**config.mk**
```make
export PLATFORM = ihp-sg13g2
export DESIGN_NAME = updi_txn_sequencer
export DESIGN_NICKNAME = d
export VERILOG_FILES = /design/src/rtl/updi_txn_sequencer.sv
export SDC_FILE = /design/constraint.sdc
export NUM_CORES = 1
export LEC_CHECK = 0
export BUFFER_PORTS_ARGS = -buffer_cell sg13g2_buf_2
export CORE_MARGIN = 20
export CORE_UTILIZATION = 35
export CTS_CLUSTER_DIAMETER = 200
export CTS_CLUSTER_SIZE = 8
export DETAILED_ROUTE_END_ITERATION = 16
export GPL_ROUTABILITY_DRIVEN = 0
export GPL_TIMING_DRIVEN = 0
export PLACE_DENSITY = 0.55
export SYNTH_ARGS = -nofsm -noshare
export SYNTH_HDL_FRONTEND = slang
export SYNTH_SLANG_ARGS = --single-unit
```
**constraint.sdc**
```tcl
create_clock -name clk -period 1.7 [get_ports clk]
set_input_delay 0.425 -clock clk [delete_from_list [all_inputs] [get_ports clk]]
set_output_delay 0.425 -clock clk [all_outputs]
set_load 0.005 [all_outputs]
```
**src/rtl/updi_txn_sequencer.sv**
```systemverilog
// Sequences one UPDI exchange: TX instruction bytes, optional ACK wait, optional RX read.
// Optional retry-on-timeout is enabled by defining UPDI_SEQ_RETRY_EN.
module updi_txn_sequencer #(
    parameter int BITS_N      = 6,
    parameter int MAX_RETRIES = 3,
    localparam int RW         = $clog2(MAX_RETRIES + 1)
) (
    input  logic              clk,
    input  logic              rst,
    // Requester: a request is accepted on the cycle req_valid and req_ready are both high.
    input  logic              req_valid,
    output logic              req_ready,
    input  logic [BITS_N-1:0] req_tx_bytes,
    input  logic              req_ack,
    input  logic [BITS_N-1:0] req_rx_bytes,
    output logic              rsp_done,
    output logic [1:0]        rsp_status,
    output logic [RW-1:0]     rsp_retries,
    output logic              rsp_flush,
    // Transmit handler
    output logic              tx_start,
    output logic [BITS_N-1:0] tx_n_bytes,
    input  logic              tx_ready,
    input  logic              tx_done,
    // Input handler
    output logic              rx_start,
    output logic [BITS_N-1:0] rx_n_bytes,
    output logic              rx_wait_ack,
    input  logic              rx_ready,
    input  logic              rx_done,
    input  logic              rx_timeout,
    input  logic              rx_ack_received,
    input  logic              rx_ack_error,
    output logic [3:0]        dbg_state
);

    localparam logic [3:0] S_IDLE      = 4'd0;
    localparam logic [3:0] S_TX_START  = 4'd1;
    localparam logic [3:0] S_TX_WAIT   = 4'd2;
    localparam logic [3:0] S_ACK_START = 4'd3;
    localparam logic [3:0] S_ACK_WAIT  = 4'd4;
    localparam logic [3:0] S_RX_START  = 4'd5;
    localparam logic [3:0] S_RX_WAIT   = 4'd6;
    localparam logic [3:0] S_RETRY     = 4'd7;
    localparam logic [3:0] S_DONE      = 4'd8;

    localparam logic [1:0] ST_OK      = 2'd0;
    localparam logic [1:0] ST_TIMEOUT = 2'd1;
    localparam logic [1:0] ST_NACK    = 2'd2;

    logic [3:0]        state, state_nx;
    logic [BITS_N-1:0] tx_bytes_q, tx_bytes_nx;
    logic [BITS_N-1:0] rx_bytes_q, rx_bytes_nx;
    logic              ack_q, ack_nx;
    logic [1:0]        status_q, status_nx;
    logic [3:0]        timeout_state;
    logic [1:0]        timeout_status;

    function automatic logic [3:0] first_phase(input logic [BITS_N-1:0] tx,
                                               input logic              ack,
                                               input logic [BITS_N-1:0] rx);
        if (tx != '0)      return S_TX_START;
        else if (ack)      return S_ACK_START;
        else if (rx != '0) return S_RX_START;
        else               return S_DONE;
    endfunction

    function automatic logic [3:0] after_tx(input logic ack, input logic [BITS_N-1:0] rx);
        if (ack)           return S_ACK_START;
        else if (rx != '0) return S_RX_START;
        else               return S_DONE;
    endfunction

`ifdef UPDI_SEQ_RETRY_EN
    localparam logic [RW-1:0] RETRY_MAX = RW'(MAX_RETRIES);

    logic [RW-1:0] retry_q, retry_nx;
    logic          retry_left;

    assign retry_left     = (retry_q < RETRY_MAX);
    assign timeout_state  = S_RETRY;
    assign timeout_status = status_q;
`else
    assign timeout_state  = S_DONE;
    assign timeout_status = ST_TIMEOUT;
`endif

    always_comb begin
        state_nx    = state;
        tx_bytes_nx = tx_bytes_q;
        rx_bytes_nx = rx_bytes_q;
        ack_nx      = ack_q;
        status_nx   = status_q;
`ifdef UPDI_SEQ_RETRY_EN
        retry_nx    = retry_q;
`endif
        case (state)
            S_IDLE: begin
                if (req_valid) begin
                    tx_bytes_nx = req_tx_bytes;
                    rx_bytes_nx = req_rx_bytes;
                    ack_nx      = req_ack;
                    status_nx   = ST_OK;
`ifdef UPDI_SEQ_RETRY_EN
                    retry_nx    = '0;
`endif
                    state_nx    = first_phase(req_tx_bytes, req_ack, req_rx_bytes);
                end
            end
            S_TX_START: begin
                if (tx_ready) state_nx = S_TX_WAIT;
            end
            S_TX_WAIT: begin
                if (tx_done) state_nx = after_tx(ack_q, rx_bytes_q);
            end
            S_ACK_START: begin
                if (rx_ready) state_nx = S_ACK_WAIT;
            end
            S_ACK_WAIT: begin
                // Error beats a simultaneous ACK; a timeout loses to either.
                if (rx_ack_error) begin
                    state_nx  = S_DONE;
                    status_nx = ST_NACK;
                end else if (rx_ack_received) begin
                    state_nx  = (rx_bytes_q != '0) ? S_RX_START : S_DONE;
                end else if (rx_timeout) begin
                    state_nx  = timeout_state;
                    status_nx = timeout_status;
                end
            end
            S_RX_START: begin
                if (rx_ready) state_nx = S_RX_WAIT;
            end
            S_RX_WAIT: begin
                if (rx_done) begin
                    state_nx  = S_DONE;
                end else if (rx_timeout) begin
                    state_nx  = timeout_state;
                    status_nx = timeout_status;
                end
            end
            S_RETRY: begin
`ifdef UPDI_SEQ_RETRY_EN
                // Retries always restart from the first enabled phase, normally TX.
                if (retry_left) begin
                    retry_nx = retry_q + RW'(1);
                    state_nx = first_phase(tx_bytes_q, ack_q, rx_bytes_q);
                end else begin
                    state_nx  = S_DONE;
                    status_nx = ST_TIMEOUT;
                end
`else
                state_nx  = S_DONE;
                status_nx = ST_TIMEOUT;
`endif
            end
            S_DONE: begin
                state_nx = S_IDLE;
            end
            default: begin
                state_nx = S_IDLE;
            end
        endcase
    end

    always_ff @(posedge clk) begin
        if (rst) begin
            state      <= S_IDLE;
            tx_bytes_q <= '0;
            rx_bytes_q <= '0;
            ack_q      <= 1'b0;
            status_q   <= ST_OK;
`ifdef UPDI_SEQ_RETRY_EN
            retry_q    <= '0;
`endif
        end else begin
            state      <= state_nx;
            tx_bytes_q <= tx_bytes_nx;
            rx_bytes_q <= rx_bytes_nx;
            ack_q      <= ack_nx;
            status_q   <= status_nx;
`ifdef UPDI_SEQ_RETRY_EN
            retry_q    <= retry_nx;
`endif
        end
    end

    // Everything is forced low while rst is high, even before the state register clears.
    assign req_ready   = ~rst & (state == S_IDLE);
    assign tx_start    = ~rst & (state == S_TX_START) & tx_ready;
    assign tx_n_bytes  = rst ? '0 : tx_bytes_q;
    assign rx_wait_ack = ~rst & (state == S_ACK_START) & rx_ready;
    assign rx_start    = ~rst & (state == S_RX_START) & rx_ready;
    assign rx_n_bytes  = rst ? '0 : rx_bytes_q;
    assign rsp_done    = ~rst & (state == S_DONE);
    assign rsp_status  = rst ? ST_OK : status_q;
    assign dbg_state   = rst ? S_IDLE : state;

`ifdef UPDI_SEQ_RETRY_EN
    assign rsp_flush   = ~rst & (state == S_RETRY) & retry_left;
    assign rsp_retries = rst ? '0 : retry_q;
`else
    assign rsp_flush   = 1'b0;
    assign rsp_retries = '0;
`endif

endmodule

```
; ---- Word level (Yosys, flattened, before mapping)
; Index checks and enable logic that the tools add are counted.
[totals]
elab_cells = 62
ff_bits = 19
output_inout_bits = 26
in_bits = 23
[op_classes]
mux = 25
eq_ne = 15
n_reduce_logical = 8
bitwise = 9
[ops]
columns = operator, n
row1 = two-way mux 4 bit, 15
row2 = case mux 4 bit (8 select lines), 1
row3 = nonzero test 6 bit, 3
row4 = "== test 4 x 3 -> 1 bit, second input constant", 4
row5 = two-way mux 2 bit, 6
row6 = two-way mux 6 bit, 2
row7 = "!= test 2 bit, second input constant", 6
row8 = AND 1 bit, 8
row9 = "== test 4 x 2 -> 1 bit, second input constant", 2
row10 = case mux 2 bit (4 select lines), 1
row11 = AND reduction 5 bit, 1
row12 = "== test 4 x 1 -> 1 bit, second input constant", 1
row13 = "== test 4 bit, second input constant", 1
row14 = logical NOT 4 bit, 1
row15 = AND reduction 4 bit, 1
row16 = nonzero test 4 bit, 1
row17 = "!= test 3 bit, second input constant", 1
row18 = AND reduction 2 bit, 1
row19 = inverter 1 bit, 1

; ---- Depth between registers and ports, before layout
; Gate-level depths: netlist of the first run.
[depth]
word_depth = 6
ltp_mapped = 6
ltp_nobuf = 5

; ---- Worst setup path after synthesis of the first run
; No wires, ideal clock.
[synth_timing]
path_kind = input port to output port
startpoint = in rst
endpoint = out req_ready
t_arrival_ps = 790
required_time_ps = 1275
cell_stages = 3
path_buffers = 2
slack_ps = 485
cell_sequence = buf_1 buf_1 nor2_1
[synth_via]
elab_chain_len = 2
[synth_lines]
columns = element, line_no
row1 = "start, declared", 9  ; input logic rst,
row2 = inverter 1 bit, 189  ; assign req_ready = ~rst & (state == S_IDLE);
row3 = AND 1 bit, 189
row4 = "end, declared", 12  ; output logic req_ready,
; Every way passes these cells.

; ---- Worst setup path after layout of the first run
[layout_timing]
startpoint = reg state[0]
endpoint = out rx_wait_ack
[layout_via]
elab_chain_len = 3
[layout_lines]
columns = element, line_no
row1 = "start, declared", 51  ; logic [3:0] state, state_nx;
row2 = "start signal, assigned", 177  ; state <= state_nx;
row3 = == test 4 x 2 -> 1 bit, 192  ; assign rx_wait_ack = ~rst & (state == S_ACK_START) & rx_ready;
row4 = AND 1 bit (2 in series), 192
row5 = "end, declared", 28  ; output logic rx_wait_ack,
; Every way passes these cells.

==> reports/metrics.yaml, run 1 <==
outcome: "completed"
synth_top_area_share_pct: 37.36
place_inst: 257
powerDensity_nw_per_um2: 617.5
vias: 1469
die_w_um: 124.4
synth_warnings: 1
critPathArrivalTime_ns: 1.20
hold_path_class: "reg -> reg"
grt_usage_pct: 5.689
wl_metal3_um: 2932
final_max_slew_viol_count: 0
dieArea_sq_um: 15470
hpwl_um: 4940
n_tap_cell: 0
cts_buffers: 5
seq_area_frac_synth_pct: 37.36
core_area_sq_um: 6668
ios: 49
worst_pin_slew_ns: 0.2453
fillers: 439
wire_per_inst_um: 22.72
synth_seq_cells: 19
cp-start-kind: "register"
clock_sinks: 19
max_slew_margin_pct: 90.22
synth_area_per_cell_sq_um: 13.61
ys_top_cells_by_area: "dfrbpq_1 (37%), nand2_1 (11%), a21oi_1 (7.3%)"
first_global_vias: 1577
clock_path_buffers: 2
crit_required_ns: 1.27
ir_drop_uv: 5580
clock_latency_ns: 0.19
drtIter0Drc: 131
worstSetupPathType: "reg -> out"
synth_common_cells: "nand2_1 (37), a21oi_1 (20), nor2b_1 (20)"
dr.pass1.iters: 4
rsz0062_at_grt: "no"
overflow: 0
end_kind: "output port"
synth.distinct_cells: 33
syn_inst: 183
port-buffer-count: 45
setup_tns_ns: 0
layout_min_cycle_time_ns: 1.628
post_route_cells_drive_above_1_share_pct: 24.81
antenna_found_initial: 0
die_y_um: 124.4
finalClockSkew_ns: 0.007626
fin_util_pct: 48.30
viasPerCell: 5.523
fin_cells: 266
hold_viol_final: 0
clk_pin_slew_ns: 0.05
grt_max_degree: 9
hold_buffers: 0
synth.most_common_cell: "nand2_1"
critPathMaxFanout: 8
cts-htree-levels: 2
drv_fanout: 0
synth_top_cell_by_area: "dfrbpq_1"
nets: 290
antenna_cells: 0
setup-violations-final: 0
grt_pass1_wl_um: 9864
maxCapViolCount: 0
start_util_pct: 37.36
synth_area_sq_um: 2491
area_growth_pct: 29.28
root_buffer: "buf_4"
cts_tree: "done"
min_period_over_period_pct: 95.76
leakage_nw: 223.4
drtAntennaViolNets: 0
fmax_ghz: 0.6143
wl_metal4_um: 127
row_count: 21
routed_wl_um: 6044
yosys_most_used_dff: "dfrbpq_1"
wl_metal2_um: 2984
drc: 0
critical path: stages, from the launching register on:
cell and delay [ns]:
dfrbpq_1 0.29, buf_4 0.16, buf_1 0.17, nor2b_1 0.15, and4_1 0.16, buf_2 0.08
metal layers:
| metal | up-vias | global-route usage, % | share of wire [%] |
|---|---|---|---|
| Metal1 | 785 | - | - |
| Metal2 | 659 | 13.46 | 49 |
| Metal3 | 25 | 9.733 | 49 |
| Metal4 | 0 | 0 | 2.1 |
| Metal5 | - | 0 | 0 |
where the power goes:
part | switching [W] | total, W | internal (W)
registers | 0.0000768 | 0.000840 | 0.000763
logic | 0.000475 | 0.000933 | 0.000459
clock network | 0.000106 | 0.000216 | 0.000110
through the flow:
step           hold slack [ns]  cell area, sq um  total power [W]  setup WS, ns
2_1_floorplan           0.2676              2636         0.001478        0.4848
3_3_place_gp            0.2861              3045         0.001732        0.1034
3_5_place_dp            0.2880              3110         0.001743      -0.04067
4_1_cts                 0.2985              3192         0.001968       0.02933
5_1_grt                 0.3104              3221         0.002146      0.003835
6_report                0.2930              3221         0.001989       0.07207
logic make-up after synthesis:
group	synth area share (%)
xor+xnor	0.5827
mux	0.7283
buf+inv	7.211
other cells	0.5827
flops	37.36
simple gates	41.01
compound gates	12.53
placed cells by master, fill, tap and decap left out, drive strengths merged:
cell type	n
a21oi	20
nor3	10
and2	5
nand2	37
nor2b	21
a21o	3
tiehi	19
nand2b	4
inv	6
or3	1
xor2	1
and4	2
nor4	12
o21ai	1
nand3	2
a221oi	5
buf	74
and3	1
mux2	1
or4	1
a22oi	1
nand3b	1
nor2	12
dfrbpq	19
or2	4
tielo	3
registers in the layout (all words and copies together), names as in the netlist:
register,flops
ack_q,1
rx_bytes_q,6
state,4
status_q,2
tx_bytes_q,6
timing repair:
action | CTS | global route
endpoints found under the setup margin | 15 | 17
resized for setup | 2 | 2
setup buffers | 0 | 3
area by class of cell:
class                           count  area [sq um]  area share (%)
Buffer                             12         150.6           4.676
Clock inverter                      1         5.443          0.1690
Inverter                            5         29.03          0.9014
Tie cell                           22         159.7           4.958
Timing Repair Buffer               57         500.8           15.55
Clock buffer                        5         72.58           2.254
Multi-Input combinational cell    145          1372           42.59
Sequential cell                    19         930.8           28.90
worst paths after layout:
path               startpoint  slack (ns)  cells after the start             to
setup / recovery     state[0]        0.07                      5    rx_wait_ack
setup reg to reg     state[2]        0.23                      8  rx_bytes_q[3]
hold / removal    status_q[1]        0.29                      2    status_q[1]
hold reg to reg   status_q[1]        0.29                      2    status_q[1]
No activity file was read; power rests on OpenSTA's default activity.
==> run 2: changes to the inputs <==
--- a/config.mk
+++ b/config.mk
@@ -13,7 +13,7 @@
 export DETAILED_ROUTE_END_ITERATION = 16
 export GPL_ROUTABILITY_DRIVEN = 0
 export GPL_TIMING_DRIVEN = 0
-export PLACE_DENSITY = 0.55
+export PLACE_DENSITY = 0.58
 export SYNTH_ARGS = -nofsm -noshare
 export SYNTH_HDL_FRONTEND = slang
 export SYNTH_SLANG_ARGS = --single-unit
==> run 2 against run 1 <==
- combinational power down 2.4%
- clock skew fell by 0.0030 ns
- cell area decreased by 0.62%
==> reports/metrics.yaml, run 2 (same netlist as run 1, synthesis figures left out) <==
fmax_ghz: 0.6247  # +1.7%
hold_path_class: "reg -> reg"
viasPerCell: 5.437  # -1.5%
die_y_um: 124.4  # unchanged
pre_cts_ws_ns: -0.01821  # +0.02246 ns
antenna_found_initial: 0  # unchanged
start_util_pct: 37.36  # unchanged
top_regs: "rx_bytes_q: 6 flops, tx_bytes_q: 6 flops, state: 4 flops"
critPathMaxFanout: 8  # unchanged
drv_fanout: 0  # unchanged
clock_path_buffers: 2  # unchanged
hold_buffers: 0  # unchanged
overflow: 0  # unchanged
worstReg2RegStart: "state[2]"
p_sw_w: 0.0006556  # -0.22%
clk_pin_slew_ns: 0.04  # about the same
finalClockSkew_ns: 0.004634  # -0.002992 ns
outcome: "completed"
r2r_slack_ns: 0.22  # about the same
wire_per_inst_um: 23.22  # +2.2%
dr.pass1.iters: 4  # unchanged
switching_share_pct: 33.27  # +0.23 points
antenna_cells: 0  # unchanged
area_growth_pct: 28.48
vias: 1430  # -2.7%
max_slew_margin_pct: 90.01  # -0.20 points
core_area_sq_um: 6668  # unchanged
worstSetupStartpoint: "state[1]"
final_max_slew_viol_count: 0  # unchanged
clock_latency_ns: 0.19  # about the same
worstSetupPathType: "reg -> out"
intPower_w: 0.001315  # -1.3%
holdPathEnd: "tx_bytes_q[4]"
hp-start: "tx_bytes_q[4]"
drtIter0Drc: 78  # -40%
cts-htree-levels: 2  # unchanged
setup_ws_ns: 0.09923  # +0.02716 ns
dieArea_sq_um: 15470  # unchanged
cts_buffers: 5  # unchanged
drc: 0  # unchanged
first_global_vias: 1476  # -6.4%
power.share.clock_pct: 11.1  # +0.3 points
maxCapViolCount: 0  # unchanged
end_kind: "output port"
hold_viol_final: 0  # unchanged
routed_wl_um: 6106  # +1.0%
final_cell_mix: "buf_2 (48), nand2_1 (37), nor2b_1 (20), a21oi_1 (20), tiehi (19)"
ir_drop_uv: 8019  # +44%
setup_tns_ns: 0  # unchanged
hold_depth: 2  # unchanged
cts_tree: "done"
grt_pass1_wl_um: 9669  # -2.0%
n_tap_cell: 0  # unchanged
powerDensity_nw_per_um2: 615.7  # -0.30%
ios: 49  # unchanged
postPlaceCellArea_sq_um: 3110  # unchanged
seq_power_share_pct: 42.6  # +0.4 points
port-buffer-count: 45  # unchanged
cp-start-kind: "register"
setup-violations-final: 0  # unchanged
worst_pin_slew_ns: 0.2505  # +0.005135 ns
mostFrequentLayoutCell: "buf_2"
drtAntennaViolNets: 0  # unchanged
cts-resized-gates: 1  # -1
hpwl_um: 4976  # +0.73%
layout_min_cycle_time_ns: 1.601  # -0.02716 ns
post_route_cells_drive_above_1_share_pct: 25.48  # +0.66 points
rr_worst_depth: 8  # unchanged
grt_max_degree: 9  # unchanged
power_frac_comb_pct: 46.3  # -0.6 points
leakage_nw: 224.3  # +0.41%
crit_required_ns: 1.27  # about the same
die_w_um: 124.4  # unchanged
critPathArrivalTime_ns: 1.18  # -0.02 ns
cts_setup_buffers: 0  # unchanged
root_buffer: "buf_4"
rsz0062_at_grt: "no"
nets: 287  # -1.0%
r2r-end: "rx_bytes_q[3]"
clock_sinks: 19  # unchanged
fin_area_sq_um: 3201  # -0.62%
min_period_over_period_pct: 94.16  # -1.6 points
row_count: 21  # unchanged
grt_usage_pct: 5.644  # -0.046 points
==> run 2: cell count changes in the layout (fill, tap and decap cells not counted) <==
cell | previous run | this run
buf_1 | 16 | 13
dfrbpq_1 | 19 | 18
dfrbpq_2 | 0 | 1
==> run 2: layer usage <==
metal / up-vias / track usage [%] / wire, um
Metal5: - / 0 / 0
Metal1: 778 / - / -
Metal4: 0 / 0 / 187
Metal3: 30 / 9.299 / 2836
Metal2: 622 / 13.82 / 3082
==> run 2: worst max-delay path by stage <==
stage / endpoint / depth (start not counted) / slack [ns]
after floorplan: req_ready / 3 / 0.48
after global placement: dbg_state[1] / 5 / 0.13
after detailed placement: dbg_state[1] / 7 / -0.02
after CTS: req_ready / 7 / 0.008
after global routing: req_ready / 6 / 0.003
final: rx_start / 5 / 0.1
==> run 2: through the flow <==
step	total power, W	utilization, %	std cells	hold WS (ns)
final	0.001970	48.00	263	0.2981
after global routing	0.002107	48.00	263	0.3214
after CTS	0.001972	47.84	263	0.3028
after detailed placement	0.001747	46.64	257	0.2901
after global placement	0.001724	45.66	248	0.2852
after floorplan	0.001478	-	203	0.2676
==> run 2: power by group through the flow <==
stage	Combinational, W	Clock [W]	Sequential, W
floorplan	0.000654	0	0.000824
global placement	0.000880	0	0.000843
detailed placement	0.000904	0	0.000843
CTS	0.000910	0.000227	0.000835
global route	0.00101	0.000244	0.000850
finish	0.000911	0.000219	0.000840
==> run 2: area by class of cell <==
| cell class | instances | area, sq um |
|---|---|---|
| Clock inverter | 1 | 5.443 |
| Fill cell | 441 | 3467 |
| Buffer | 12 | 150.6 |
| Timing Repair Buffer | 54 | 479.0 |
| Sequential cell | 19 | 932.6 |
| Inverter | 5 | 29.03 |
| Clock buffer | 5 | 72.58 |
| Tie cell | 22 | 159.7 |
| Multi-Input combinational cell | 145 | 1372 |
==> run 2: critical path: stages, from the launching register on <==
cell and delay (ns):
dfrbpq_1 0.23, buf_8 0.11, buf_1 0.15, nand2b_2 0.20
nor4_1 0.18, buf_2 0.12
==> run 3: changes to the inputs <==
--- a/config.mk
+++ b/config.mk
@@ -5,6 +5,7 @@
 export SDC_FILE = /design/constraint.sdc
 export NUM_CORES = 1
 export LEC_CHECK = 0
+export ABC_AREA = 1
 export BUFFER_PORTS_ARGS = -buffer_cell sg13g2_buf_2
 export CORE_MARGIN = 20
 export CORE_UTILIZATION = 35
==> run 3 against run 2 <==
- register-to-register slack improved by 0.22 ns
- clock skew down 0.00070 ns
- cell area fell by 2.8%
- clock power about the same
- flip-flop and latch count unchanged
- core utilization is 0.82 points lower
- critical path type is now in -> out
- highest routed layer unchanged
==> reports/metrics.yaml, run 3 <==
fillers: 438  # -0.68%
setup_tns_ns: 0  # unchanged
die_y_um: 123.5  # -0.72%
row_count: 21  # unchanged
cts-htree-levels: 2  # unchanged
dr.pass1.iters: 4  # unchanged
seq_area_frac_synth_pct: 38.17  # +0.81 points
mostFrequentLayoutCell: "buf_2"
hold_path_class: "reg -> reg"
grt_usage_pct: 5.424  # -0.22 points
finalClockSkew_ns: 0.003937  # -0.0006974 ns
core_area_sq_um: 6592  # -1.1%
finalPower_w: 0.001773  # -10%
outcome: "completed"
drtIter0Drc: 41  # -47%
wl_metal2_um: 3220  # +4.5%
synth_common_cells: "nor2_1 (42), nand2_1 (39), inv_1 (33)"
rsz0062_at_grt: "no"
routed_wl_um: 5832  # -4.5%
die_w_um: 123.5  # -0.72%
cts_buffers: 5  # unchanged
antenna_cells: 0  # unchanged
dieArea_sq_um: 15240  # -1.4%
overflow: 0  # unchanged
timing.hold.ws_ns: 0.2916  # -0.006528 ns
start_util_pct: 36.99  # -0.37 points
critPathMaxFanout: 8  # unchanged
maxCapViolCount: 0  # unchanged
leakage_nw: 224.9  # +0.26%
cp-start-kind: "primary input"
ir_drop_uv: 3157  # -61%
synth_top_cell_by_area: "dfrbpq_1"
clock_latency_ns: 0.19  # about the same
cts_setup_buffers: 0  # unchanged
critPathArrivalTime_ns: 1.19  # about the same
area_growth_pct: 27.53
antenna_found_initial: 0  # unchanged
max_slew_margin_pct: 91.95  # +1.9 points
powerDensity_nw_per_um2: 570.2  # -7.4%
drtAntennaViolNets: 0  # unchanged
wl_metal4_um: 97  # -48%
clk_pin_slew_ns: 0.04  # about the same
multi_input_area_sq_um: 1245  # -9.3%
nets: 315  # +9.8%
final_max_slew_viol_count: 0  # unchanged
wl_metal3_um: 2514  # -11%
grt_pass1_wl_um: 9079  # -6.1%
drc: 0  # unchanged
setup-violations-final: 0  # unchanged
n_tap_cell: 0  # unchanged
synth_area_per_cell_sq_um: 11.34  # -17%
synth-xor-area-share_pct: 0  # -0.58 points
synth_top_area_share_pct: 38.17  # +0.81 points
regArea_sq_um: 930.8  # -0.19%
viasPerCell: 4.808  # -12%
muxShareOfSynthArea_pct: 0  # -0.73 points
setup_ws_ns: 0.08954  # -0.009691 ns
grt_max_degree: 9  # unchanged
clock_sinks: 19  # unchanged
rr_worst_depth: 8  # unchanged
crit_required_ns: 1.27  # about the same
layout_min_cycle_time_ns: 1.610  # +0.009691 ns
yosys.area_share.simple_pct: 38.02  # -3.0 points
cts_tree: "done"
synth_area_sq_um: 2439  # -2.1%
ys_top_cells_by_area: "dfrbpq_1 (38%), nor2_1 (13%), nand2_1 (12%)"
synth.distinct_cells: 19  # -42%
synth_comb_area_leader: "simple AND/OR/NAND/NOR gates"
port-buffer-count: 45  # unchanged
top_regs: "rx_bytes_q: 6 flops, tx_bytes_q: 6 flops, state: 4 flops"
drv_fanout: 0  # unchanged
yosys_most_used_dff: "dfrbpq_1"
end_kind: "output port"
syn_inst: 215  # +17%
min_period_over_period_pct: 94.73  # +0.57 points
post_route_cells_drive_above_1_share_pct: 19.93  # -5.5 points
synth_seq_cells: 19  # unchanged
synth-compound-area-share_pct: 13.02  # +0.49 points
synth_warnings: 1  # unchanged
worst_pin_slew_ns: 0.2017  # -0.04873 ns
first_global_vias: 1502  # +1.8%
final_cell_mix: "buf_2 (49), nor2_1 (42), nand2_1 (39)"
hold_depth: 2  # unchanged
ios: 49  # unchanged
hpwl_um: 4973  # about the same
pre_cts_ws_ns: -0.06788  # -0.04967 ns
wire_per_inst_um: 20.04  # -14%
hold_viol_final: 0  # unchanged
root_buffer: "buf_4"
fmax_ghz: 0.6209  # -0.60%
worstSetupPathType: "in -> out"
vias: 1399  # -2.2%
synth.most_common_cell: "nor2_1"
clock_path_buffers: 2  # unchanged
[run 3: changes by cell type in the layout (fill, tap and decap cells not counted), moves of 3 or more]
cell and delta:
buf_8 -3, nor4_1 -9, nor2_1 +31, or2_1 -4
and2_1 -3, nor2b_1 -14, nand3_1 +13, a21o_1 -3
inv_1 +29, a221oi_1 -5, a21oi_1 -3, buf_1 -3
o21ai_1 +17, nor3_1 -5
[run 3: where the power goes]
group          switching, W  internal [W]
Sequential        0.0000565      0.000817
Clock              0.000109      0.000110
Combinational      0.000416      0.000264
Total              0.000582       0.00119
[run 3: final cells by class]
class	count	share of cell area (%)
multi-input cells	152	40.02
clock buffers	5	2.334
flip-flops and latches	19	29.93
plain buffers	9	2.217
repair buffers	50	14.41
clock inverters	1	0.1750
tie cells	22	5.134
inverters	33	5.776
[run 3: cells by family after synthesis]
family | after synthesis
compound gates | 35
other cells | 2
buf+inv | 42
simple gates | 117
flops | 19
[run 3: what timing repair did]
action                     CTS  global route
resized for setup            2             0
setup endpoints to repair    8             0
hold buffers                 0             0
[run 3: metal layers]
metal | part of all wire [%] | GRT usage [%] | vias up
Metal1 | - | - | 811
Metal2 | 55 | 13.80 | 570
Metal3 | 43 | 8.529 | 18
Metal4 | 1.7 | 0 | 0
Metal5 | 0 | 0 | -
[run 3: critical path, cell delays in order]
cell    delay, ns
buf_2        0.09
inv_1        0.12
buf_1        0.13
buf_1        0.21
and2_1       0.14
buf_2        0.07
[run 3: worst paths after layout]
check | startpoint | to | slack, ns
worst min-delay path | tx_bytes_q[0] | tx_bytes_q[0] | 0.29
worst max register to register | state[2] | tx_bytes_q[0] | 0.44
worst max-delay path | rst | req_ready | 0.09
worst min register to register | tx_bytes_q[0] | tx_bytes_q[0] | 0.29
[run 3: metrics by stage]
step | area, sq um | instances | utilization, %
floorplan | 2584 | 235 | -
global placement | 2992 | 280 | 45.39
detailed placement | 3028 | 285 | 45.94
CTS | 3110 | 291 | 47.18
global route | 3110 | 291 | 47.18
finish | 3110 | 291 | 47.18
